$ cat config.mk
export PLATFORM = ihp-sg13g2
export DESIGN_NAME = mc_ctrl_unit
export DESIGN_NICKNAME = d
export VERILOG_FILES = /design/src/rtl/mc_ctrl_unit.sv
export SDC_FILE = /design/constraint.sdc
export NUM_CORES = 1
export LEC_CHECK = 0
export ABC_AREA = 0
export BUFFER_PORTS_ARGS = -buffer_cell sg13g2_buf_4
export CAP_MARGIN = 20
export CORE_UTILIZATION = 43
export DETAILED_ROUTE_END_ITERATION = 10
export PLACE_DENSITY = 0.78
export SYNTH_ARGS = -nofsm -noshare
export SYNTH_HDL_FRONTEND = slang
export SYNTH_SLANG_ARGS = --single-unit
$ cat constraint.sdc
create_clock -name clk -period 1.3 [get_ports clk]
set_input_delay 0.195 -clock clk [delete_from_list [all_inputs] [get_ports clk]]
set_output_delay 0.195 -clock clk [all_outputs]
set_load 0.01 [all_outputs]
$ cat src/rtl/mc_ctrl_unit.sv
// Multi-cycle control unit for a small MIPS subset: IF/ID/EX/MEM/WB sequencing, decode selects, retire count.
// Define MC_CTRL_UNIT_EXC_EN to add the EXC state, the memory-wait timeout and exc_req/exc_code reporting.
module mc_ctrl_unit #(
    parameter int TIMEOUT = 16,
    parameter int RET_W   = 16
) (
    input  logic             clk,
    input  logic             reset,
    input  logic [5:0]       Op,
    input  logic [5:0]       Func,
    input  logic [4:0]       rs,
    input  logic             alu_zero,
    input  logic             mem_ready,
    output logic [2:0]       state,
    output logic             mem_req,
    output logic             IRwrite,
    output logic             PCwrite,
    output logic [3:0]       PCsel,
    output logic             Regwrite,
    output logic             Memwrite,
    output logic             cp0_we,
    output logic [1:0]       RegDst,
    output logic [1:0]       ALUSrc,
    output logic [1:0]       memtoReg,
    output logic [7:0]       Extop,
    output logic [7:0]       ALUop,
    output logic             exc_req,
    output logic [4:0]       exc_code,
    output logic [RET_W-1:0] retired
);

    typedef enum logic [2:0] {
        S_IF  = 3'd0,
        S_ID  = 3'd1,
        S_EX  = 3'd2,
        S_MEM = 3'd3,
        S_WB  = 3'd4,
        S_EXC = 3'd5
    } state_t;

    localparam logic [5:0] OP_RTYPE = 6'h00, OP_JAL = 6'h03, OP_BEQ = 6'h04, OP_ORI = 6'h0D;
    localparam logic [5:0] OP_LUI   = 6'h0F, OP_COP0 = 6'h10, OP_LW = 6'h23, OP_SW = 6'h2B;
    localparam logic [5:0] FN_JR = 6'h08, FN_SYSCALL = 6'h0C, FN_ERET = 6'h18, FN_ADD = 6'h20, FN_SUB = 6'h22;
    localparam logic [4:0] RS_MF = 5'h00, RS_MT = 5'h04, RS_CO = 5'h10;

    localparam logic [3:0] PC_NORMAL = 4'd0, PC_BEQ = 4'd1, PC_JAL = 4'd2;
    localparam logic [3:0] PC_JR = 4'd3, PC_ERET = 4'd4, PC_EXCV = 4'd5;

    state_t           r_state;
    logic             r_run;
    logic [RET_W-1:0] r_retired;

    logic w_add, w_sub, w_ori, w_lui, w_lw, w_sw, w_beq, w_jal, w_jr, w_mfc0, w_mtc0, w_eret;
    logic w_timeout;

    assign w_add  = (Op == OP_RTYPE) && (Func == FN_ADD);
    assign w_sub  = (Op == OP_RTYPE) && (Func == FN_SUB);
    assign w_jr   = (Op == OP_RTYPE) && (Func == FN_JR);
    assign w_ori  = (Op == OP_ORI);
    assign w_lui  = (Op == OP_LUI);
    assign w_lw   = (Op == OP_LW);
    assign w_sw   = (Op == OP_SW);
    assign w_beq  = (Op == OP_BEQ);
    assign w_jal  = (Op == OP_JAL);
    assign w_mfc0 = (Op == OP_COP0) && (rs == RS_MF);
    assign w_mtc0 = (Op == OP_COP0) && (rs == RS_MT);
    assign w_eret = (Op == OP_COP0) && (rs == RS_CO) && (Func == FN_ERET);

`ifdef MC_CTRL_UNIT_EXC_EN
    localparam int CW = $clog2(TIMEOUT + 1);
    localparam logic [4:0] EXC_TMO = 5'd7, EXC_SYS = 5'd8, EXC_RI = 5'd10;

    logic [CW-1:0] r_wait;
    logic [4:0]    r_exc_code;
    logic          w_sys, w_known, w_rsv;

    assign w_sys   = (Op == OP_RTYPE) && (Func == FN_SYSCALL);
    assign w_known = w_add | w_sub | w_ori | w_lui | w_lw | w_sw | w_beq | w_jal
                   | w_jr | w_sys | w_mfc0 | w_mtc0 | w_eret;
    // The all-zero Op/Func word is the architectural nop, not a reserved instruction.
    assign w_rsv   = !w_known && !((Op == OP_RTYPE) && (Func == 6'h00));

    assign w_timeout = r_run && ((r_state == S_IF) || (r_state == S_MEM)) && !mem_ready
                     && (r_wait == CW'(TIMEOUT - 1));
    assign exc_req   = (r_state == S_EXC);
    assign exc_code  = r_exc_code;
`else
    assign w_timeout = 1'b0;
    assign exc_req   = 1'b0;
    assign exc_code  = 5'd0;
`endif

    assign state   = r_state;
    assign retired = r_retired;

    // r_run holds everything quiet for the first cycle after reset release
    always_ff @(posedge clk or negedge reset) begin
        if (!reset) begin
            r_state   <= S_IF;
            r_run     <= 1'b0;
            r_retired <= '0;
`ifdef MC_CTRL_UNIT_EXC_EN
            r_wait     <= '0;
            r_exc_code <= '0;
`endif
        end else begin
            r_run <= 1'b1;
            case (r_state)
                S_IF: begin
                    if (r_run && mem_ready) begin
                        r_state <= S_ID;
                    end
`ifdef MC_CTRL_UNIT_EXC_EN
                    else if (w_timeout) begin
                        r_state    <= S_EXC;
                        r_exc_code <= EXC_TMO;
                    end
`endif
                end
                S_ID: r_state <= S_EX;
                S_EX: begin
                    if (w_lw || w_sw) begin
                        r_state <= S_MEM;
                    end else if (w_add || w_sub || w_ori || w_lui || w_mfc0 || w_jal) begin
                        r_state <= S_WB;
                    end
`ifdef MC_CTRL_UNIT_EXC_EN
                    else if (w_sys) begin
                        r_state    <= S_EXC;
                        r_exc_code <= EXC_SYS;
                    end else if (w_rsv) begin
                        r_state    <= S_EXC;
                        r_exc_code <= EXC_RI;
                    end
`endif
                    else begin
                        r_state   <= S_IF;
                        r_retired <= r_retired + RET_W'(1);
                    end
                end
                S_MEM: begin
                    if (mem_ready) begin
                        if (w_lw) begin
                            r_state <= S_WB;
                        end else begin
                            r_state   <= S_IF;
                            r_retired <= r_retired + RET_W'(1);
                        end
                    end
`ifdef MC_CTRL_UNIT_EXC_EN
                    else if (w_timeout) begin
                        r_state    <= S_EXC;
                        r_exc_code <= EXC_TMO;
                    end
`endif
                end
                S_WB: begin
                    r_state   <= S_IF;
                    r_retired <= r_retired + RET_W'(1);
                end
                default: r_state <= S_IF;
            endcase
`ifdef MC_CTRL_UNIT_EXC_EN
            if (r_run && ((r_state == S_IF) || (r_state == S_MEM)) && !mem_ready && !w_timeout) begin
                r_wait <= r_wait + CW'(1);
            end else begin
                r_wait <= '0;
            end
`endif
        end
    end

    always_comb begin
        mem_req  = 1'b0;
        IRwrite  = 1'b0;
        PCwrite  = 1'b0;
        PCsel    = PC_NORMAL;
        Regwrite = 1'b0;
        Memwrite = 1'b0;
        cp0_we   = 1'b0;
        case (r_state)
            S_IF: begin
                mem_req = r_run;
                IRwrite = r_run && mem_ready;
                PCwrite = r_run && mem_ready;
            end
            S_EX: begin
                if (w_beq) begin
                    PCwrite = alu_zero;
                    PCsel   = PC_BEQ;
                end else if (w_jr) begin
                    PCwrite = 1'b1;
                    PCsel   = PC_JR;
                end else if (w_eret) begin
                    PCwrite = 1'b1;
                    PCsel   = PC_ERET;
                end else if (w_jal) begin
                    PCwrite = 1'b1;
                    PCsel   = PC_JAL;
                end else if (w_mtc0) begin
                    cp0_we = 1'b1;
                end
            end
            S_MEM: begin
                mem_req  = 1'b1;
                Memwrite = w_sw && !w_timeout;
            end
            S_WB:  Regwrite = 1'b1;
            S_EXC: begin
                PCwrite = 1'b1;
                PCsel   = PC_EXCV;
            end
            default: ;
        endcase
    end

    // Datapath selects: RegDst 0=rt 1=rd 2=$31; memtoReg 0=ALU 1=mem 2=PC+4 3=CP0;
    // Extop 0=zero 1=sign 2=lui; ALUop 0=add 1=sub 2=or 3=lui.
    always_comb begin
        RegDst   = 2'd0;
        ALUSrc   = 2'd0;
        memtoReg = 2'd0;
        Extop    = 8'd0;
        ALUop    = 8'd0;
        if (w_add) begin
            RegDst = 2'd1;
        end else if (w_sub) begin
            RegDst = 2'd1;
            ALUop  = 8'd1;
        end else if (w_ori) begin
            ALUSrc = 2'd1;
            ALUop  = 8'd2;
        end else if (w_lui) begin
            ALUSrc = 2'd1;
            Extop  = 8'd2;
            ALUop  = 8'd3;
        end else if (w_lw) begin
            ALUSrc   = 2'd1;
            memtoReg = 2'd1;
            Extop    = 8'd1;
        end else if (w_sw) begin
            ALUSrc = 2'd1;
            Extop  = 8'd1;
        end else if (w_beq) begin
            Extop = 8'd1;
            ALUop = 8'd1;
        end else if (w_jal) begin
            RegDst   = 2'd2;
            memtoReg = 2'd2;
        end else if (w_mfc0) begin
            memtoReg = 2'd3;
        end
    end

endmodule

$ cat ihp-sg13g2_excerpts/config.mk
# Some lines of ihp-sg13g2/config.mk
# A value set with ?= is a default, which the design's own settings replace.
export DONT_USE_CELLS += \
sg13g2_lgcp_1 \
sg13g2_sighold \
sg13g2_slgcp_1 \
sg13g2_dfrbp_2
export CORE_MARGIN ?= 17.5
export PLACE_DENSITY ?= 0.65
export MIN_ROUTING_LAYER    ?= Metal2
export MAX_ROUTING_LAYER    ?= Metal5
$ cat ihp-sg13g2_excerpts/tech.lef
# Some lines of ihp-sg13g2/lef/sg13g2_tech.lef
LAYER Metal1
  TYPE ROUTING ;
  DIRECTION HORIZONTAL ;
  PITCH 0.42 ;
  WIDTH 0.16 ;
END Metal1
LAYER Metal2
  TYPE ROUTING ;
  DIRECTION VERTICAL ;
  PITCH 0.48 ;
  WIDTH 0.20 ;
END Metal2
LAYER Metal3
  TYPE ROUTING ;
  DIRECTION HORIZONTAL ;
  PITCH 0.42 ;
  WIDTH 0.20 ;
END Metal3
LAYER Metal4
  TYPE ROUTING ;
  DIRECTION VERTICAL ;
  PITCH 0.48 ;
  WIDTH 0.20 ;
END Metal4
LAYER Metal5
  TYPE ROUTING ;
  DIRECTION HORIZONTAL ;
  PITCH 0.42 ;
  WIDTH 0.20 ;
END Metal5
# Some lines of ihp-sg13g2/lef/sg13g2_stdcell.lef
SITE CoreSite
  CLASS CORE ;
  SIZE 0.48 BY 3.78 ;
END CoreSite
$ cat ihp-sg13g2_excerpts/setRC.tcl
# Some lines of ihp-sg13g2/setRC.tcl
# kohm/um and pF/um, for estimates until the routed wires are extracted.
set_layer_rc -layer Metal2 -resistance 2.53519E-03 -capacitance 1.69121E-04
set_layer_rc -layer Metal3 -resistance 1.54329E-03 -capacitance 1.82832E-04
set_layer_rc -layer Metal4 -resistance 6.31424E-04 -capacitance 1.66454E-04
set_layer_rc -layer Metal5 -resistance 6.84051E-04 -capacitance 8.57431E-05
set_wire_rc -signal -resistance 2.07259E-03 -capacitance 1.73072E-04
set_wire_rc -clock -resistance 2.48603E-03 -capacitance 1.44812E-04
$ cat ihp-sg13g2_excerpts/cells.lib
/* Parts of the Liberty data used for synthesis and timing (excerpt, values as in the source).
   Cells: for some kinds of gate, the type with the most total area after synthesis of run 1. Some
   cells of the worst setup path after synthesis of run 1 are included. Delay tables are given for
   some arcs of that path, cut to the rows and columns near its slews and loads. Where several
   tables fit an arc's edges, the slowest sets its delay; tables that set no delay on this path are
   left out. The other tables are samples, cut to their first index points. Everything else is left
   out. */
/* ihp-sg13g2/lib/sg13g2_stdcell_typ_1p20V_25C.lib */
library (sg13g2_stdcell_typ_1p20V_25C) {
  delay_model : table_lookup;
  capacitive_load_unit (1,pf);
  leakage_power_unit : "1pW";
  time_unit : "1ns";
  voltage_unit : "1V";
  nom_temperature : 25;
  nom_voltage : 1.2;
  operating_conditions (sg13g2_stdcell_typ_1p20V_25C) {
    process : 1;
    temperature : 25;
    voltage : 1.2;
  }
  lu_table_template (TIMING_DELAY_7x7ds1) {
    variable_1 : input_net_transition;
    variable_2 : total_output_net_capacitance;
  }
  power_lut_template (passive_POWER_7x1ds1) {
    variable_1 : input_transition_time;
  }
  cell (sg13g2_a221oi_1) {
    area : 14.5152;
    pin (Y) {
      direction : "output";
      function : "!((A1*A2)+(B1*B2)+C1)";
      max_capacitance : 0.3;
      timing () {
        related_pin : "B2";
        timing_sense : negative_unate;
        timing_type : combinational;
        when : "(A1 * !A2 * B1 * !C1)";
        cell_rise (TIMING_DELAY_7x7ds1) {
          index_1 ("0.0186, 0.0966");
          index_2 ("0.001, 0.0234, 0.039");
          values ( \
            "0.107336, 0.3069, 0.444153", \
            "0.136267, 0.33759, 0.475176" \
          );
        }
      }
    }
    pin (A1) {
      direction : "input";
      capacitance : 0.00296655;
      rise_capacitance : 0.00294125;
      fall_capacitance : 0.00299185;
    }
    pin (A2) {
      direction : "input";
      capacitance : 0.00300247;
      rise_capacitance : 0.00305076;
      fall_capacitance : 0.00295419;
    }
    pin (B1) {
      direction : "input";
      capacitance : 0.00292453;
      rise_capacitance : 0.00291621;
      fall_capacitance : 0.00293285;
    }
    pin (B2) {
      direction : "input";
      capacitance : 0.00302059;
      rise_capacitance : 0.00308525;
      fall_capacitance : 0.00295594;
    }
    pin (C1) {
      direction : "input";
      capacitance : 0.0028559;
      rise_capacitance : 0.00293337;
      fall_capacitance : 0.00277843;
    }
  }
  cell (sg13g2_and4_1) {
    area : 14.5152;
    pin (X) {
      direction : "output";
      function : "(A*B*C*D)";
      max_capacitance : 0.3;
      timing () {
        related_pin : "B";
        timing_sense : positive_unate;
        timing_type : combinational;
        cell_rise (TIMING_DELAY_7x7ds1) {
          index_1 ("0.0966, 0.174");
          index_2 ("0.001, 0.0234");
          values ( \
            "0.157046, 0.240545", \
            "0.18056, 0.26552" \
          );
        }
      }
    }
    pin (A) {
      direction : "input";
      capacitance : 0.00236977;
      rise_capacitance : 0.0023564;
      fall_capacitance : 0.00238314;
    }
    pin (B) {
      direction : "input";
      capacitance : 0.00249579;
      rise_capacitance : 0.00253026;
      fall_capacitance : 0.00246131;
    }
    pin (C) {
      direction : "input";
      capacitance : 0.00249119;
      rise_capacitance : 0.00253497;
      fall_capacitance : 0.00244741;
    }
    pin (D) {
      direction : "input";
      capacitance : 0.00249915;
      rise_capacitance : 0.00255237;
      fall_capacitance : 0.00244592;
    }
  }
  cell (sg13g2_buf_1) {
    area : 7.2576;
    cell_leakage_power : 110.317;
    pin (X) {
      direction : "output";
      function : "A";
      max_capacitance : 0.3;
    }
    pin (A) {
      direction : "input";
      capacitance : 0.00226339;
      rise_capacitance : 0.00229273;
      fall_capacitance : 0.00223405;
    }
  }
  cell (sg13g2_buf_2) {
    area : 9.072;
    pin (X) {
      direction : "output";
      function : "A";
      max_capacitance : 0.6;
      timing () {
        related_pin : "A";
        timing_sense : positive_unate;
        timing_type : combinational;
        cell_rise (TIMING_DELAY_7x7ds1) {
          index_1 ("0.0186, 0.0966, 0.174, 0.3294");
          index_2 ("0.001, 0.0468");
          values ( \
            "0.0560683, 0.126202", \
            "0.0935084, 0.164723", \
            "0.117733, 0.190429", \
            "0.152792, 0.229717" \
          );
        }
      }
    }
    pin (A) {
      direction : "input";
      capacitance : 0.00261926;
      rise_capacitance : 0.002663;
      fall_capacitance : 0.00257552;
    }
  }
  cell (sg13g2_buf_8) {
    area : 23.5872;
    pin (X) {
      direction : "output";
      function : "A";
      max_capacitance : 2.4;
      timing () {
        related_pin : "A";
        timing_sense : positive_unate;
        timing_type : combinational;
        cell_rise (TIMING_DELAY_7x7ds1) {
          index_1 ("0.0186, 0.0966");
          index_2 ("0.001, 0.1872");
          values ( \
            "0.0558704, 0.128711", \
            "0.0936785, 0.167695" \
          );
        }
      }
    }
    pin (A) {
      direction : "input";
      capacitance : 0.00856578;
      rise_capacitance : 0.00870885;
      fall_capacitance : 0.00842272;
    }
  }
  cell (sg13g2_dfrbpq_1) {
    area : 48.9888;
    cell_leakage_power : 510.516;
    pin (Q) {
      direction : "output";
      function : "IQ";
      max_capacitance : 0.3;
    }
    pin (CLK) {
      direction : "input";
      capacitance : 0.00276968;
      rise_capacitance : 0.00296935;
      fall_capacitance : 0.00253673;
      internal_power () {
        rise_power (passive_POWER_7x1ds1) {
          index_1 ("0.0186, 0.0966");
          values ( \
            "0.0110468, 0.0106605" \
          );
        }
      }
    }
    pin (D) {
      direction : "input";
      capacitance : 0.00141962;
      rise_capacitance : 0.00140953;
      fall_capacitance : 0.00142972;
    }
    pin (RESET_B) {
      direction : "input";
      capacitance : 0.00508666;
      rise_capacitance : 0.00509659;
      fall_capacitance : 0.00507838;
    }
    ff (IQ,IQN) {
      clear : "RESET_B'";
      clocked_on : "CLK";
      next_state : "D";
    }
  }
  cell (sg13g2_nor3_1) {
    area : 9.072;
    pin (Y) {
      direction : "output";
      function : "!(A+B+C)";
      max_capacitance : 0.3;
      timing () {
        related_pin : "B";
        timing_sense : negative_unate;
        timing_type : combinational;
        cell_fall (TIMING_DELAY_7x7ds1) {
          index_1 ("0.0186, 0.0966");
          index_2 ("0.001, 0.0234, 0.039");
          values ( \
            "0.0273602, 0.0768107, 0.110157", \
            "0.0555303, 0.123415, 0.159222" \
          );
        }
      }
    }
    pin (A) {
      direction : "input";
      capacitance : 0.00301098;
      rise_capacitance : 0.00297013;
      fall_capacitance : 0.00305182;
    }
    pin (B) {
      direction : "input";
      capacitance : 0.00302226;
      rise_capacitance : 0.00301265;
      fall_capacitance : 0.00303188;
    }
    pin (C) {
      direction : "input";
      capacitance : 0.00289876;
      rise_capacitance : 0.00297618;
      fall_capacitance : 0.00282134;
    }
  }
  cell (sg13g2_nor4_1) {
    area : 10.8864;
    pin (Y) {
      direction : "output";
      function : "!(A+B+C+D)";
      max_capacitance : 0.3;
      timing () {
        related_pin : "B";
        timing_sense : negative_unate;
        timing_type : combinational;
        cell_fall (TIMING_DELAY_7x7ds1) {
          index_1 ("0.0186, 0.0966");
          index_2 ("0.001, 0.0234");
          values ( \
            "0.0302122, 0.0833234", \
            "0.0628627, 0.130771" \
          );
        }
      }
    }
    pin (A) {
      direction : "input";
      capacitance : 0.00298675;
      rise_capacitance : 0.0029524;
      fall_capacitance : 0.00302109;
    }
    pin (B) {
      direction : "input";
      capacitance : 0.003003;
      rise_capacitance : 0.00299387;
      fall_capacitance : 0.00301212;
    }
    pin (C) {
      direction : "input";
      capacitance : 0.00297233;
      rise_capacitance : 0.00298617;
      fall_capacitance : 0.00295848;
    }
    pin (D) {
      direction : "input";
      capacitance : 0.00283259;
      rise_capacitance : 0.00292446;
      fall_capacitance : 0.00274073;
    }
  }
  cell (sg13g2_xor2_1) {
    area : 14.5152;
    cell_leakage_power : 184.817;
    pin (X) {
      direction : "output";
      function : "(A^B)";
      max_capacitance : 0.3;
      timing () {
        related_pin : "B";
        timing_sense : positive_unate;
        timing_type : combinational;
        when : "!A";
        cell_fall (TIMING_DELAY_7x7ds1) {
          index_1 ("0.0186, 0.0966");
          index_2 ("0.001, 0.0234, 0.039");
          values ( \
            "0.0809645, 0.141876, 0.177067", \
            "0.112178, 0.174534, 0.210026" \
          );
        }
      }
    }
    pin (A) {
      direction : "input";
      capacitance : 0.00574527;
      rise_capacitance : 0.00581365;
      fall_capacitance : 0.00567688;
    }
    pin (B) {
      direction : "input";
      capacitance : 0.00513561;
      rise_capacitance : 0.00521677;
      fall_capacitance : 0.00505445;
    }
  }
}
* Yosys cells after proc, flatten, opt, wreduce, memory -nomap -nowiden
Cells that the tools add are included.
W data, S select, Z words.
** Storage, ports and cells
- Register bits :: 20
- Bits of input ports :: 21
- Output and inout port bits :: 57
** Cells by class
- Add/sub/neg operators :: 1
- Equal/unequal tests :: 23
- Multiplexer cells :: 67
- Reduce and logical (&&, ||, !) cells :: 20
** Operators by type and width (count)
- $mux W16 :: 4
- $mux W2 :: 26
- $pmux W16 S3 :: 1
- $eq A6 B6 Y1 const B :: 4
- $mux W1 :: 24
- $mux W3 :: 8
- $eq A6 B4 Y1 const B :: 3
- $add A16 B1 Y16 const B :: 1
- $eq A6 B5 Y1 const B :: 2
- $pmux W3 S4 :: 1
- $ne A2 B2 Y1 const B :: 5
- $logic_and A1 B1 Y1 :: 8
- $eq A3 B2 Y1 const B :: 2
- $eq A3 B3 Y1 const B :: 2
- $eq A6 B2 Y1 const B :: 1
- $eq A6 B3 Y1 const B :: 1
- $logic_not A6 Y1 :: 1
- $logic_or A1 B1 Y1 :: 6
- $pmux W3 S2 :: 1
- $eq A5 B3 Y1 const B :: 1
- $eq A5 B5 Y1 const B :: 1
- $logic_not A5 Y1 :: 1
- $reduce_and A5 Y1 :: 1
- $eq A3 B1 Y1 const B :: 1
- 5 further kinds :: 5

* Logic depth before layout (Yosys ltp)
Gate-level depths: netlist of run 1.
- Depth after elaboration :: 11
- Gate-level depth with buffers :: 8

* Worst setup path after synthesis of run 1
OpenSTA, ideal clock, no wires.
- Path type :: in2reg
- Start point :: input port Op[0]
- End point :: register r_retired[13] (netlist: retired[13])
- Setup time :: 130 ps
- Arrival time :: 1142 ps
- Path slack :: 28 ps
- Stages :: 8
- Buffers on the path :: 2
- Path through :: nor4_2 -> and4_1 -> nor3_1 -> a221oi_1 -> buf_2 -> buf_8 -> nor4_1 -> xor2_1
** On the way
- Cells in the longest elaborated chain, start to end :: 9
- Elaborated cells between the ends (all ways) :: 20
- Those cells by class :: 9 x eq/ne; 11 x reduce/logical
** RTL lines
- from (decl) :: line 9 : input logic [5:0] Op,
- $logic_not A6 Y1 :: line 56, 57
- $logic_and A1 B1 Y1 (on tied branches) :: line 56, 57
- $logic_or A1 B1 Y1 (5 in a row) :: line 124 : end else if (w_add || w_sub || w_ori || w_lui || w_mfc0 || w_jal) begin
- $ne A2 B2 Y1 (no line)
- $reduce_and A5 Y1 (no line) *
- to (signal assigned) :: line 138 : r_retired <= r_retired + RET_W'(1);
- to (signal assigned) :: line 147 : r_retired <= r_retired + RET_W'(1);
- to (signal assigned) :: line 159 : r_retired <= r_retired + RET_W'(1);
- to (decl) :: line 51 : logic [RET_W-1:0] r_retired;
Mark *: on every way between the ends. The rest lies on a longest branch, timed or not.
A chain may end at the register's enable or synchronous reset.

* Worst setup path in the final report of run 1
- Start point :: input port Op[3]
- End point :: output port PCwrite
** On the way
- Cells in the longest elaborated chain, start to end :: 7
- Elaborated cells between the ends (all ways) :: 12
- Those cells by class :: 3 x eq/ne; 5 x mux; 4 x reduce/logical
** RTL lines
- $eq A6 B5 Y1 :: line 67 : assign w_eret = (Op == OP_COP0) && (rs == RS_CO) && (Func == FN_ERET);
- $logic_and A1 B1 Y1 (2 in a row) :: line 67
- $mux W1 :: line 194 : end else if (w_eret) begin
- $mux W1 :: line 191 : end else if (w_jr) begin
- $mux W1 * :: line 188 : if (w_beq) begin
- $pmux W1 S3 * :: line 181 : case (r_state)
- to (decl) :: line 17 : output logic PCwrite,
Marks and branches as above.

* The excerpt's cells in the synthesized netlist of run 1
** Instances and area
- dfrbpq_1 :: count 20, area 979.8 um^2
- xor2_1 :: count 12, area 174.2 um^2
- buf_1 :: count 20, area 145.2 um^2
- nor4_1 :: count 12, area 130.6 um^2
- nor3_1 :: count 11, area 99.8 um^2
- and4_1 :: count 3, area 43.5 um^2
- a221oi_1 :: count 2, area 29.0 um^2
- buf_2 :: count 3, area 27.2 um^2
- buf_8 :: count 1, area 23.6 um^2
- other types (20) :: count 88, area 780.2 um^2
- all cells :: count 172, area 2433.1 um^2

* Cell delays on the worst setup path before layout of run 1
OpenSTA, ideal clock, no wires.
** Launch
- Path type :: in2reg
- Arrival at the input port :: 0.1950 ns
** Arcs
- nor4_2 :: arc A to Y, transitions fall to rise, slew at the input 0.0000 ns, fanout 3, load capacitance 0.0082 pF, cell delay 0.1483 ns, output arrival 0.3433 ns
- and4_1 :: arc B to X, transitions rise to rise, slew at the input 0.1298 ns, fanout 3, load capacitance 0.0161 pF, cell delay 0.2239 ns, output arrival 0.5672 ns
- nor3_1 :: arc B to Y, transitions rise to fall, slew at the input 0.0896 ns, fanout 2, load capacitance 0.0059 pF, cell delay 0.0675 ns, output arrival 0.6348 ns
- a221oi_1 :: arc B2 to Y, transitions fall to rise, slew at the input 0.0711 ns, fanout 1, load capacitance 0.0027 pF, cell delay 0.1417 ns, output arrival 0.7765 ns
- buf_2 :: arc A to X, transitions rise to rise, slew at the input 0.1053 ns, fanout 7, load capacitance 0.0267 pF, cell delay 0.1362 ns, output arrival 0.9127 ns
- buf_8 :: arc A to X, transitions rise to rise, slew at the input 0.0670 ns, fanout 10, load capacitance 0.0300 pF, cell delay 0.0908 ns, output arrival 1.0035 ns
- nor4_1 :: arc B to Y, transitions rise to fall, slew at the input 0.0305 ns, fanout 1, load capacitance 0.0050 pF, cell delay 0.0452 ns, output arrival 1.0487 ns
- xor2_1 :: arc B to X, transitions fall to fall, slew at the input 0.0463 ns, fanout 1, load capacitance 0.0014 pF, cell delay 0.0932 ns, output arrival 1.1419 ns
** End of the path
- Arrival time :: 1.1419 ns
- Required time :: 1.1697 ns
- Path slack :: 0.0278 ns

==> reports/results.ini, run 1 <==
[global_route]
overflow = 0
metal3_usage = 0.101
grt_max_degree = 9
first_global_vias = 1455
use_metal4 = 0
busiest_layer = Metal2
antenna_found_initial = 0
grt_pass1_wl_mm = 9.21
track_usage = 0.0677
grt_use_metal2 = 0.180

[detailed_routing]
drtIter0Drc = 69
wirelength_mm = 6.11
drc = 0
wl_per_cell_um = 22.5
via_per_inst = 5.38
postRouteAntennaNets = 0
dr.pass1.iters = 4
dr_total_vias = 1458

[die]
top_level_ports = 78
die_h_um = 110
die-area_um2 = 12100
die-width_um = 110
coreArea_um2 = 5380
fp-row-count = 19
start_util = 0.452
nWellTaps = 0

[critical_path]
cp_max_fo = 3
critPathKind = input pin to output port
max_stage_delay_ns = 0.20
worstPathArrival_ns = 1.09
cp_cell_sequence = buf_16, nor4_2, and4_1, buf_2, nand2_2, o21ai_1, or4_1, buf_8
crit_path_top_delay_cell = and4_1
start_kind = input pin
end_kind = output port
worstPathRequired_ns = 1.11
ff2ff_setup_slack_ns = 0.04

[synth]
synth.top_cell.area_share = 0.403
avgSynthCellArea_um2 = 14.1
yosysTopAreaCell = dfrbpq_1
ys_warn_count = 1
synth_area_um2 = 2430
seq_area_frac_synth = 0.403
synth_cells = 172
synth.distinct_cells = 29
synth.area.top_cells = dfrbpq_1 (40%), xor2_1 (7.2%), buf_1 (6.0%), nor4_1 (5.4%), nand2_1 (4.2%)
ys_ff_latch = 20

[layout]
area_growth_pct = 55.9
finalInstanceArea_um2 = 3790
drive_gt1_frac = 0.332
diodes = 0
nets = 294

[clocking]
clockBufferDepth = 2
cts_tree = done
clock_sinks = 20
cts-root-buf = buf_4
clkLatencyLatePin_ns = 0.19
cts_max_level = 2
clk_pin_slew_ns = 0.04
cts_buffers = 5

[sta]
finalHoldViolations = 0
max_freq_ghz = 0.778
whs_ns = 0.219
setup_ws_ns = 0.0142
drv_fanout = 0
relSlewSlack = 0.895
period_share = 0.989
rsz0062_at_grt = yes
worstMarginPinSlew_ns = 0.263
setup_viol = 0
skew_ns = 0.00143
tns_ns = 0
slew_violations = 0
min_period_ns = 1.29

[pwr]
power_density_nw_per_um2 = 487
leakage_nw = 131
ir_worst_vdd_uv = 6810
total_power_mw = 1.85

[placed_design]
place_area_um2 = 3490
place_ws_ns = -0.0926
dp_hpwl_mm = 5.05
io_buffers = 57
gp_congestion = 0.487

[job]
cap_viol_max_count = 0

[min_path]
worst_hold_path_type = input pin to async pin

[outcome]
status = finished clean

==> path summary, 6_finish.rpt <==
| check | from | end | cells after the start |
|---|---|---|---|
| max in group asynchronous | reset | retired[13]$_DFFE_PN0P_ | 2 |
| worst min-delay path | reset | retired[5]$_DFFE_PN0P_ | 1 |
| worst min register to register | retired[15]$_DFFE_PN0P_ | retired[15]$_DFFE_PN0P_ | 1 |
| worst max-delay path | Op[3] | PCwrite | 8 |
| min in group clk | mem_ready | state[0]$_DFFE_PN0P_ | 3 |
| worst max register to register | state[0]$_DFFE_PN0P_ | retired[13]$_DFFE_PN0P_ | 7 |
==> power by group <==
part | switching (mW) | total [mW] | internal (mW)
sequential | 0.0535 | 1.04 | 0.989
combinational | 0.254 | 0.531 | 0.277
clock | 0.131 | 0.272 | 0.141
==> cell families after synthesis <==
logic type	Yosys count	synth area share
DFF	20	0.403
and+or+nand+nor	86	0.339
xor gates and xnor gates	16	0.0955
AOI/OAI and AO/OA	10	0.0447
buffers and inverters	38	0.112
other	2	0.00597
==> registers in the layout (all words and copies together), names as in the netlist <==
name     cells
state        3
r_run        1
retired     16
==> metal layers <==
layer   vias up  wire length [µm]
Metal3       26              2670
Metal2      667              3320
Metal5        -                 0
Metal1      765                 -
Metal4        0               127
==> through the flow <==
stage                      util  instances
after floorplan               -        191
after global placement    0.649        260
after detailed placement  0.649        260
after CTS                 0.670        269
after global routing      0.705        271
final                     0.705        271
==> worst max-delay path: cells and delay by family <==
family                 cells  cell delay (ns)
and+or+nand+nor            4             0.56
AOI/OAI and AO/OA          1             0.12
buffers and inverters      3             0.23
==> cell usage after synthesis, drive strengths merged <==
master  count
nand2b      4
a22oi       1
tiehi       1
and4        3
nor2b       5
or2         4
nor3       12
xor2       12
nor2       11
a221oi      2
nand3       9
inv        14
nand3b      2
dfrbpq     20
a21oi       4
or4         1
and2        3
buf        24
nand2      14
xnor2       4
nor4       14
o21ai       3
tielo       1
nand4       4
==> what timing repair did <==
action,CTS,global route
setup buffers,4,2
pin swaps,2,15
resized for setup,3,20
hold buffers,0,0
endpoints found under the setup margin,2,18
==> cells in the final DEF, fill, tap and decap left out, types with 4 or more instances in the layout <==
cell type	n
nor4_1	8
xor2_1	12
xnor2_1	4
nor2_1	10
nand2b_1	4
tielo	20
or2_1	4
buf_4	59
nor4_2	6
dfrbpq_1	18
buf_1	32
nor3_1	6
buf_2	8
nand4_1	4
nor3_2	6
inv_1	14
nand3_1	9
nor2b_1	4
nand2_1	13
==> layout make-up <==
class,count,area (µm²)
sequential,20,983
clock buffer,5,72.6
tie,21,152
multi-input combinational,112,1260
inverter,14,76.2
fill,254,1590
timing repair buffer,99,1250
Power figures use the tool's default switching activity.
==> run 2, diff against run 1 <==
--- a/config.mk
+++ b/config.mk
@@ -6,11 +6,11 @@
 export NUM_CORES = 1
 export LEC_CHECK = 0
 export ABC_AREA = 0
-export BUFFER_PORTS_ARGS = -buffer_cell sg13g2_buf_4
 export CAP_MARGIN = 20
-export CORE_UTILIZATION = 43
+export CORE_UTILIZATION = 47
 export DETAILED_ROUTE_END_ITERATION = 10
-export PLACE_DENSITY = 0.78
+export DONT_BUFFER_PORTS = 1
+export PLACE_DENSITY = 0.66
 export SYNTH_ARGS = -nofsm -noshare
 export SYNTH_HDL_FRONTEND = slang
 export SYNTH_SLANG_ARGS = --single-unit
==> reports/results.ini, run 2 (same netlist as run 1, synthesis figures left out) <==
[global_route]
grt_use_metal2 = 0.162  ; -0.0174
use_metal4 = 0  ; unchanged
first_global_vias = 1220  ; -16%
metal3_usage = 0.111  ; +0.0101
grt_pass1_wl_mm = 8.40  ; -8.8%
busiest_layer = Metal2
overflow = 0  ; unchanged
antenna_found_initial = 0  ; unchanged
grt_max_degree = 21  ; +12
track_usage = 0.0670  ; -0.000744

[layout]
final_common_cell = buf_1
diodes = 0  ; unchanged
largest_register_ffs = 16  ; unchanged
drive_gt1_frac = 0.108  ; -0.224
final_cell_mix = buf_1 (36), tielo (20), dfrbpq_1 (18)
area_growth_pct = 17.0
nets = 236  ; -20%
finalInstanceArea_um2 = 2850  ; -25%

[sta]
period_share = 0.977  ; -0.0124
relSlewSlack = 0.895  ; about the same
min_period_ns = 1.27  ; -0.0161 ns
rsz0062_at_grt = yes
slew_violations = 0  ; unchanged
skew_ns = 0.00163  ; +0.000200 ns
worstMarginPinSlew_ns = 0.263  ; -0.000271 ns
finalHoldViolations = 0  ; unchanged
max_freq_ghz = 0.788  ; +1.3%
whs_ns = 0.107  ; -0.112 ns
drv_fanout = 0  ; unchanged
setup_viol = 0  ; unchanged

[die]
fp-row-count = 18  ; -1
die-area_um2 = 11400  ; -5.8%
die-width_um = 107  ; -3.0%
top_level_ports = 78  ; unchanged
coreArea_um2 = 4870  ; -9.5%
start_util = 0.500  ; +0.0476
nWellTaps = 0  ; unchanged
die_h_um = 107  ; -3.0%

[detailed_routing]
drc = 0  ; unchanged
wl_metal4_um = 343  ; +170%
wl_metal2_mm = 2.64  ; -20%
wl_metal3_mm = 2.81  ; +5.6%
dr.pass1.iters = 5  ; +1
via_per_inst = 6.23  ; +16%
wirelength_mm = 5.80  ; -5.0%
postRouteAntennaNets = 0  ; unchanged
wl_per_cell_um = 27.2  ; +21%
drtIter0Drc = 123  ; +78%
dr_total_vias = 1327  ; -9.0%

[clocking]
clk_pin_slew_ns = 0.04  ; about the same
clock_sinks = 20  ; unchanged
clkLatencyLatePin_ns = 0.18  ; about the same
cts-root-buf = buf_4
cts_buffers = 5  ; unchanged
cts_tree = done
clockBufferDepth = 2  ; unchanged
hold_buffers = 0  ; unchanged
cts_max_level = 2  ; unchanged

[outcome]
status = finished clean

[critical_path]
ff2ff_setup_slack_ns = 0.08  ; +0.04 ns
worstPathArrival_ns = 1.07  ; -0.02 ns
timing.rr.end = retired[12]$_DFFE_PN0P_
cp_max_fo = 3  ; unchanged
end_kind = output port
critPathKind = register to output port
timing.rr.start = retired[0]$_DFFE_PN0P_
start_kind = register
worstPathRequired_ns = 1.11  ; about the same
worst_r2r_path_depth = 6  ; -1

[placed_design]
io_buffers = 0  ; -100%
gp_congestion = 0.540  ; +11%
place_area_um2 = 2660  ; -24%
dp_hpwl_mm = 4.69  ; -7.2%

[min_path]
worst_hold_path_type = input pin to async pin

[pwr]
leakage_nw = 138  ; +5.7%
total_power_mw = 1.66  ; -10%
ir_worst_vdd_uv = 7180  ; +5.4%
power_density_nw_per_um2 = 583  ; +20%

[job]
cap_viol_max_count = 0  ; unchanged

-- run 2: cell types whose count changed in the layout (fill, tap and decap cells not counted), moves of 2 or more --
cell,previous run,this run
buf_4,59,5
buf_2,8,2
buf_1,32,36
nor3_1,6,10
nor3_2,6,2
buf_16,2,0
nor4_1,8,10
nor4_2,6,4
-- run 2: area by class of cell --
cell class / count / area, µm²
Clock buffer: 5 / 72.6
Fill cell: 268 / 2020
Inverter: 14 / 76.2
Multi-Input combinational cell: 112 / 1210
Sequential cell: 20 / 983
Tie cell: 21 / 152
Timing Repair Buffer: 41 / 350
-- run 2: per-stage QoR --
step | utilization | std cells | worst slack, ns | TNS, ns
global route | 0.585 | 213 | -0.0281 | -0.0369
finish | 0.585 | 213 | 0.0303 | 0
detailed placement | 0.547 | 202 | -0.0571 | -0.190
global placement | 0.547 | 202 | -0.0209 | -0.0230
CTS | 0.564 | 207 | 0.0147 | 0
floorplan | - | 191 | 0.0278 | 0
-- run 2: how the worst max path moves through the flow --
stage / startpoint / endpoint / slack, ns / cells past startpoint
2_1_floorplan: Op[0] / retired[13]$_DFFE_PN0P_ / 0.03 / 8
3_3_place_gp: Op[0] / retired[3]$_DFFE_PN0P_ / -0.02 / 8
3_5_place_dp: Op[2] / retired[3]$_DFFE_PN0P_ / -0.06 / 8
4_1_cts: state[0]$_DFFE_PN0P_ / PCwrite / 0.01 / 6
5_1_grt: state[1]$_DFFE_PN0P_ / PCwrite / -0.03 / 6
6_report: state[1]$_DFFE_PN0P_ / PCwrite / 0.03 / 6
-- run 2: per-layer routing --
layer | part of all wire | up-vias
Metal1 | - | 647
Metal2 | 0.46 | 619
Metal3 | 0.49 | 61
Metal4 | 0.059 | 0
Metal5 | 0 | -
-- run 2: repair_timing --
item / in CTS / in global routing
setup buffers: 1 / 6
endpoints found under the setup margin: 2 / 7
pin swaps: 2 / 11
cloned: 0 / 0
resized for setup: 4 / 8
-- run 2: report_power, final --
group	switching, mW	total, mW	internal [mW]
clock network	0.125	0.266	0.141
registers	0.0688	1.06	0.990
logic	0.199	0.334	0.135
total	0.393	1.66	1.27
-- run 2: critical path, stage by stage, from the launching register on --
cell      delay, ns
dfrbpq_2       0.19
nor2b_2        0.14
nand2b_1       0.12
nor2_1         0.08
nand3_1        0.08
o21ai_1        0.13
or4_1          0.16
==> run 3, diff against run 2 <==
--- a/config.mk
+++ b/config.mk
@@ -7,10 +7,12 @@
 export LEC_CHECK = 0
 export ABC_AREA = 0
 export CAP_MARGIN = 20
+export CORE_MARGIN = 20
 export CORE_UTILIZATION = 47
 export DETAILED_ROUTE_END_ITERATION = 10
 export DONT_BUFFER_PORTS = 1
 export PLACE_DENSITY = 0.66
+export REMOVE_ABC_BUFFERS = 1
 export SYNTH_ARGS = -nofsm -noshare
 export SYNTH_HDL_FRONTEND = slang
 export SYNTH_SLANG_ARGS = --single-unit
==> reports/results.ini, run 3 (same netlist as run 1, synthesis figures left out) <==
[die]
top_level_ports = 78  ; unchanged
die-area_um2 = 12500  ; +9.6%
start_util = 0.500  ; unchanged
die_h_um = 112  ; +4.7%
die-width_um = 112  ; +4.7%
coreArea_um2 = 4870  ; unchanged
nWellTaps = 0  ; unchanged
fp-row-count = 18  ; unchanged

[global_route]
busiest_layer = Metal2
use_metal4 = 0  ; unchanged
grt_use_metal2 = 0.176  ; +0.0141
track_usage = 0.0630  ; -0.00393
antenna_found_initial = 0  ; unchanged
metal3_usage = 0.0878  ; -0.0237
first_global_vias = 1200  ; -1.6%
overflow = 0  ; unchanged
grt_pass1_wl_mm = 8.43  ; +0.35%
grt_max_degree = 21  ; unchanged

[detailed_routing]
dr_total_vias = 1198  ; -9.7%
wirelength_mm = 5.58  ; -3.8%
dr.pass1.iters = 4  ; -1
wl_metal2_mm = 3.32  ; +25%
drc = 0  ; unchanged
postRouteAntennaNets = 0  ; unchanged
via_per_inst = 5.84  ; -6.2%
wl_per_cell_um = 27.2  ; about the same
wl_metal4_um = 76  ; -78%
drtIter0Drc = 35  ; -72%
wl_metal3_mm = 2.19  ; -22%

[critical_path]
cp_cell_sequence = nand4_1, nor3_2, buf_1, nand3_1, nor4_1, xor2_1
worstPathArrival_ns = 1.31  ; +0.24 ns
start_kind = register
max_stage_delay_ns = 0.22  ; +0.03 ns
critPathKind = register to register
crit_path_top_delay_cell = nor4_1
crit_buf_inv = 1  ; +1
cp_top_family = simple AND/OR/NAND/NOR gates
end_kind = register
cp_max_fo = 4  ; +1
worstPathRequired_ns = 1.36  ; +0.25 ns

[pwr]
ir_worst_vdd_uv = 5430  ; -24%
leakage_nw = 141  ; +2.1%
power_density_nw_per_um2 = 588  ; +0.85%

[clocking]
hold_buffers = 0  ; unchanged
clk_pin_slew_ns = 0.04  ; about the same
cts_max_level = 2  ; unchanged
cts-root-buf = buf_4
cts_tree = done
clock_sinks = 20  ; unchanged
clockBufferDepth = 2  ; unchanged
cts_buffers = 5  ; unchanged
clkLatencyLatePin_ns = 0.19  ; about the same

[placed_design]
gp_congestion = 0.574  ; +6.2%
dp_hpwl_mm = 4.66  ; -0.57%
io_buffers = 0  ; unchanged
dp.cells = 196  ; -3.0%

[sta]
worstMarginPinSlew_ns = 0.202  ; -0.0610 ns
period_share = 0.961  ; -0.0161
skew_ns = 0.00273  ; +0.00111 ns
drv_fanout = 0  ; unchanged
max_freq_ghz = 0.801  ; +1.7%
finalHoldViolations = 0  ; unchanged
tns_ns = 0  ; unchanged
whs_ns = 0.106  ; -0.000347 ns
slew_violations = 0  ; unchanged
rsz0062_at_grt = yes
setup_viol = 0  ; unchanged
min_period_ns = 1.25  ; -0.0210 ns
relSlewSlack = 0.920  ; +0.0243

[job]
cap_viol_max_count = 0  ; unchanged

[outcome]
status = finished clean

[layout]
final_common_cell = buf_1
diodes = 0  ; unchanged
final_cell_mix = buf_1 (26), tielo (20), dfrbpq_1 (18)
drive_gt1_frac = 0.107  ; -0.000664
fillers = 278  ; +3.7%
nets = 228  ; -3.4%
fin_util = 0.567  ; -0.0179
largest_register_ffs = 16  ; unchanged
finalNonFillerCells = 205  ; -3.8%
area_growth_pct = 13.4

[min_path]
worst_hold_path_type = input pin to async pin

## run 3: changes by cell type in the layout (fill, tap and decap cells not counted)
cell     before  now
a21oi_1       2    3
a21oi_2       2    1
buf_1        36   26
buf_2         2    5
buf_4         5    6
buf_8         3    1
nor2_1        9   11
nor2_2        2    0
nor3_1       10   11
nor3_2        2    1
nor4_1       10    9
nor4_2        4    5
## run 3: metrics by stage
stage	cell area [µm²]	worst slack, ns	power (mW)
3_3_place_gp	2610	-0.000211	1.35
3_5_place_dp	2610	-0.0427	1.35
4_1_cts	2690	0.0196	1.62
2_1_floorplan	2380	-0.308	1.24
5_1_grt	2760	-0.0519	1.70
6_report	2760	0.0512	1.62
## run 3: final cells by class
type,count,area (µm²),area share
Inverter,14,76.2,0.0276
Sequential cell,20,983,0.356
Clock buffer,5,72.6,0.0263
Multi-Input combinational cell,112,1200,0.436
Tie cell,21,152,0.0552
Timing Repair Buffer,33,272,0.0986
## run 3: power breakdown
group | switching, mW | internal (mW) | total (mW)
registers | 0.0635 | 0.990 | 1.05
clock network | 0.123 | 0.141 | 0.264
logic | 0.187 | 0.117 | 0.304
## run 3: per-layer routing
layer | up-vias | part of all wire
Metal1 | 632 | -
Metal2 | 554 | 0.59
Metal3 | 12 | 0.39
Metal4 | 0 | 0.014
Metal5 | - | 0
## run 3: timing repair
action / 4_1_cts / 5_1_grt
pin swaps: 0 / 4
endpoints found under the hold margin: 0 / 0
resized for setup: 2 / 5
setup buffers: 0 / 4
setup endpoints to repair: 2 / 7
## run 3: path summary, 6_finish.rpt
path,startpoint,endpoint,slack [ns],cells after the start
worst max-delay path,retired[3]$_DFFE_PN0P_,retired[14]$_DFFE_PN0P_,0.05,6
worst min-delay path,reset,retired[2]$_DFFE_PN0P_,0.11,0
worst max register to register,retired[3]$_DFFE_PN0P_,retired[14]$_DFFE_PN0P_,0.05,6
worst min register to register,retired[15]$_DFFE_PN0P_,retired[15]$_DFFE_PN0P_,0.31,1
max in group asynchronous,reset,retired[6]$_DFFE_PN0P_,1.17,0
min in group clk,mem_ready,state[0]$_DFFE_PN0P_,0.14,2
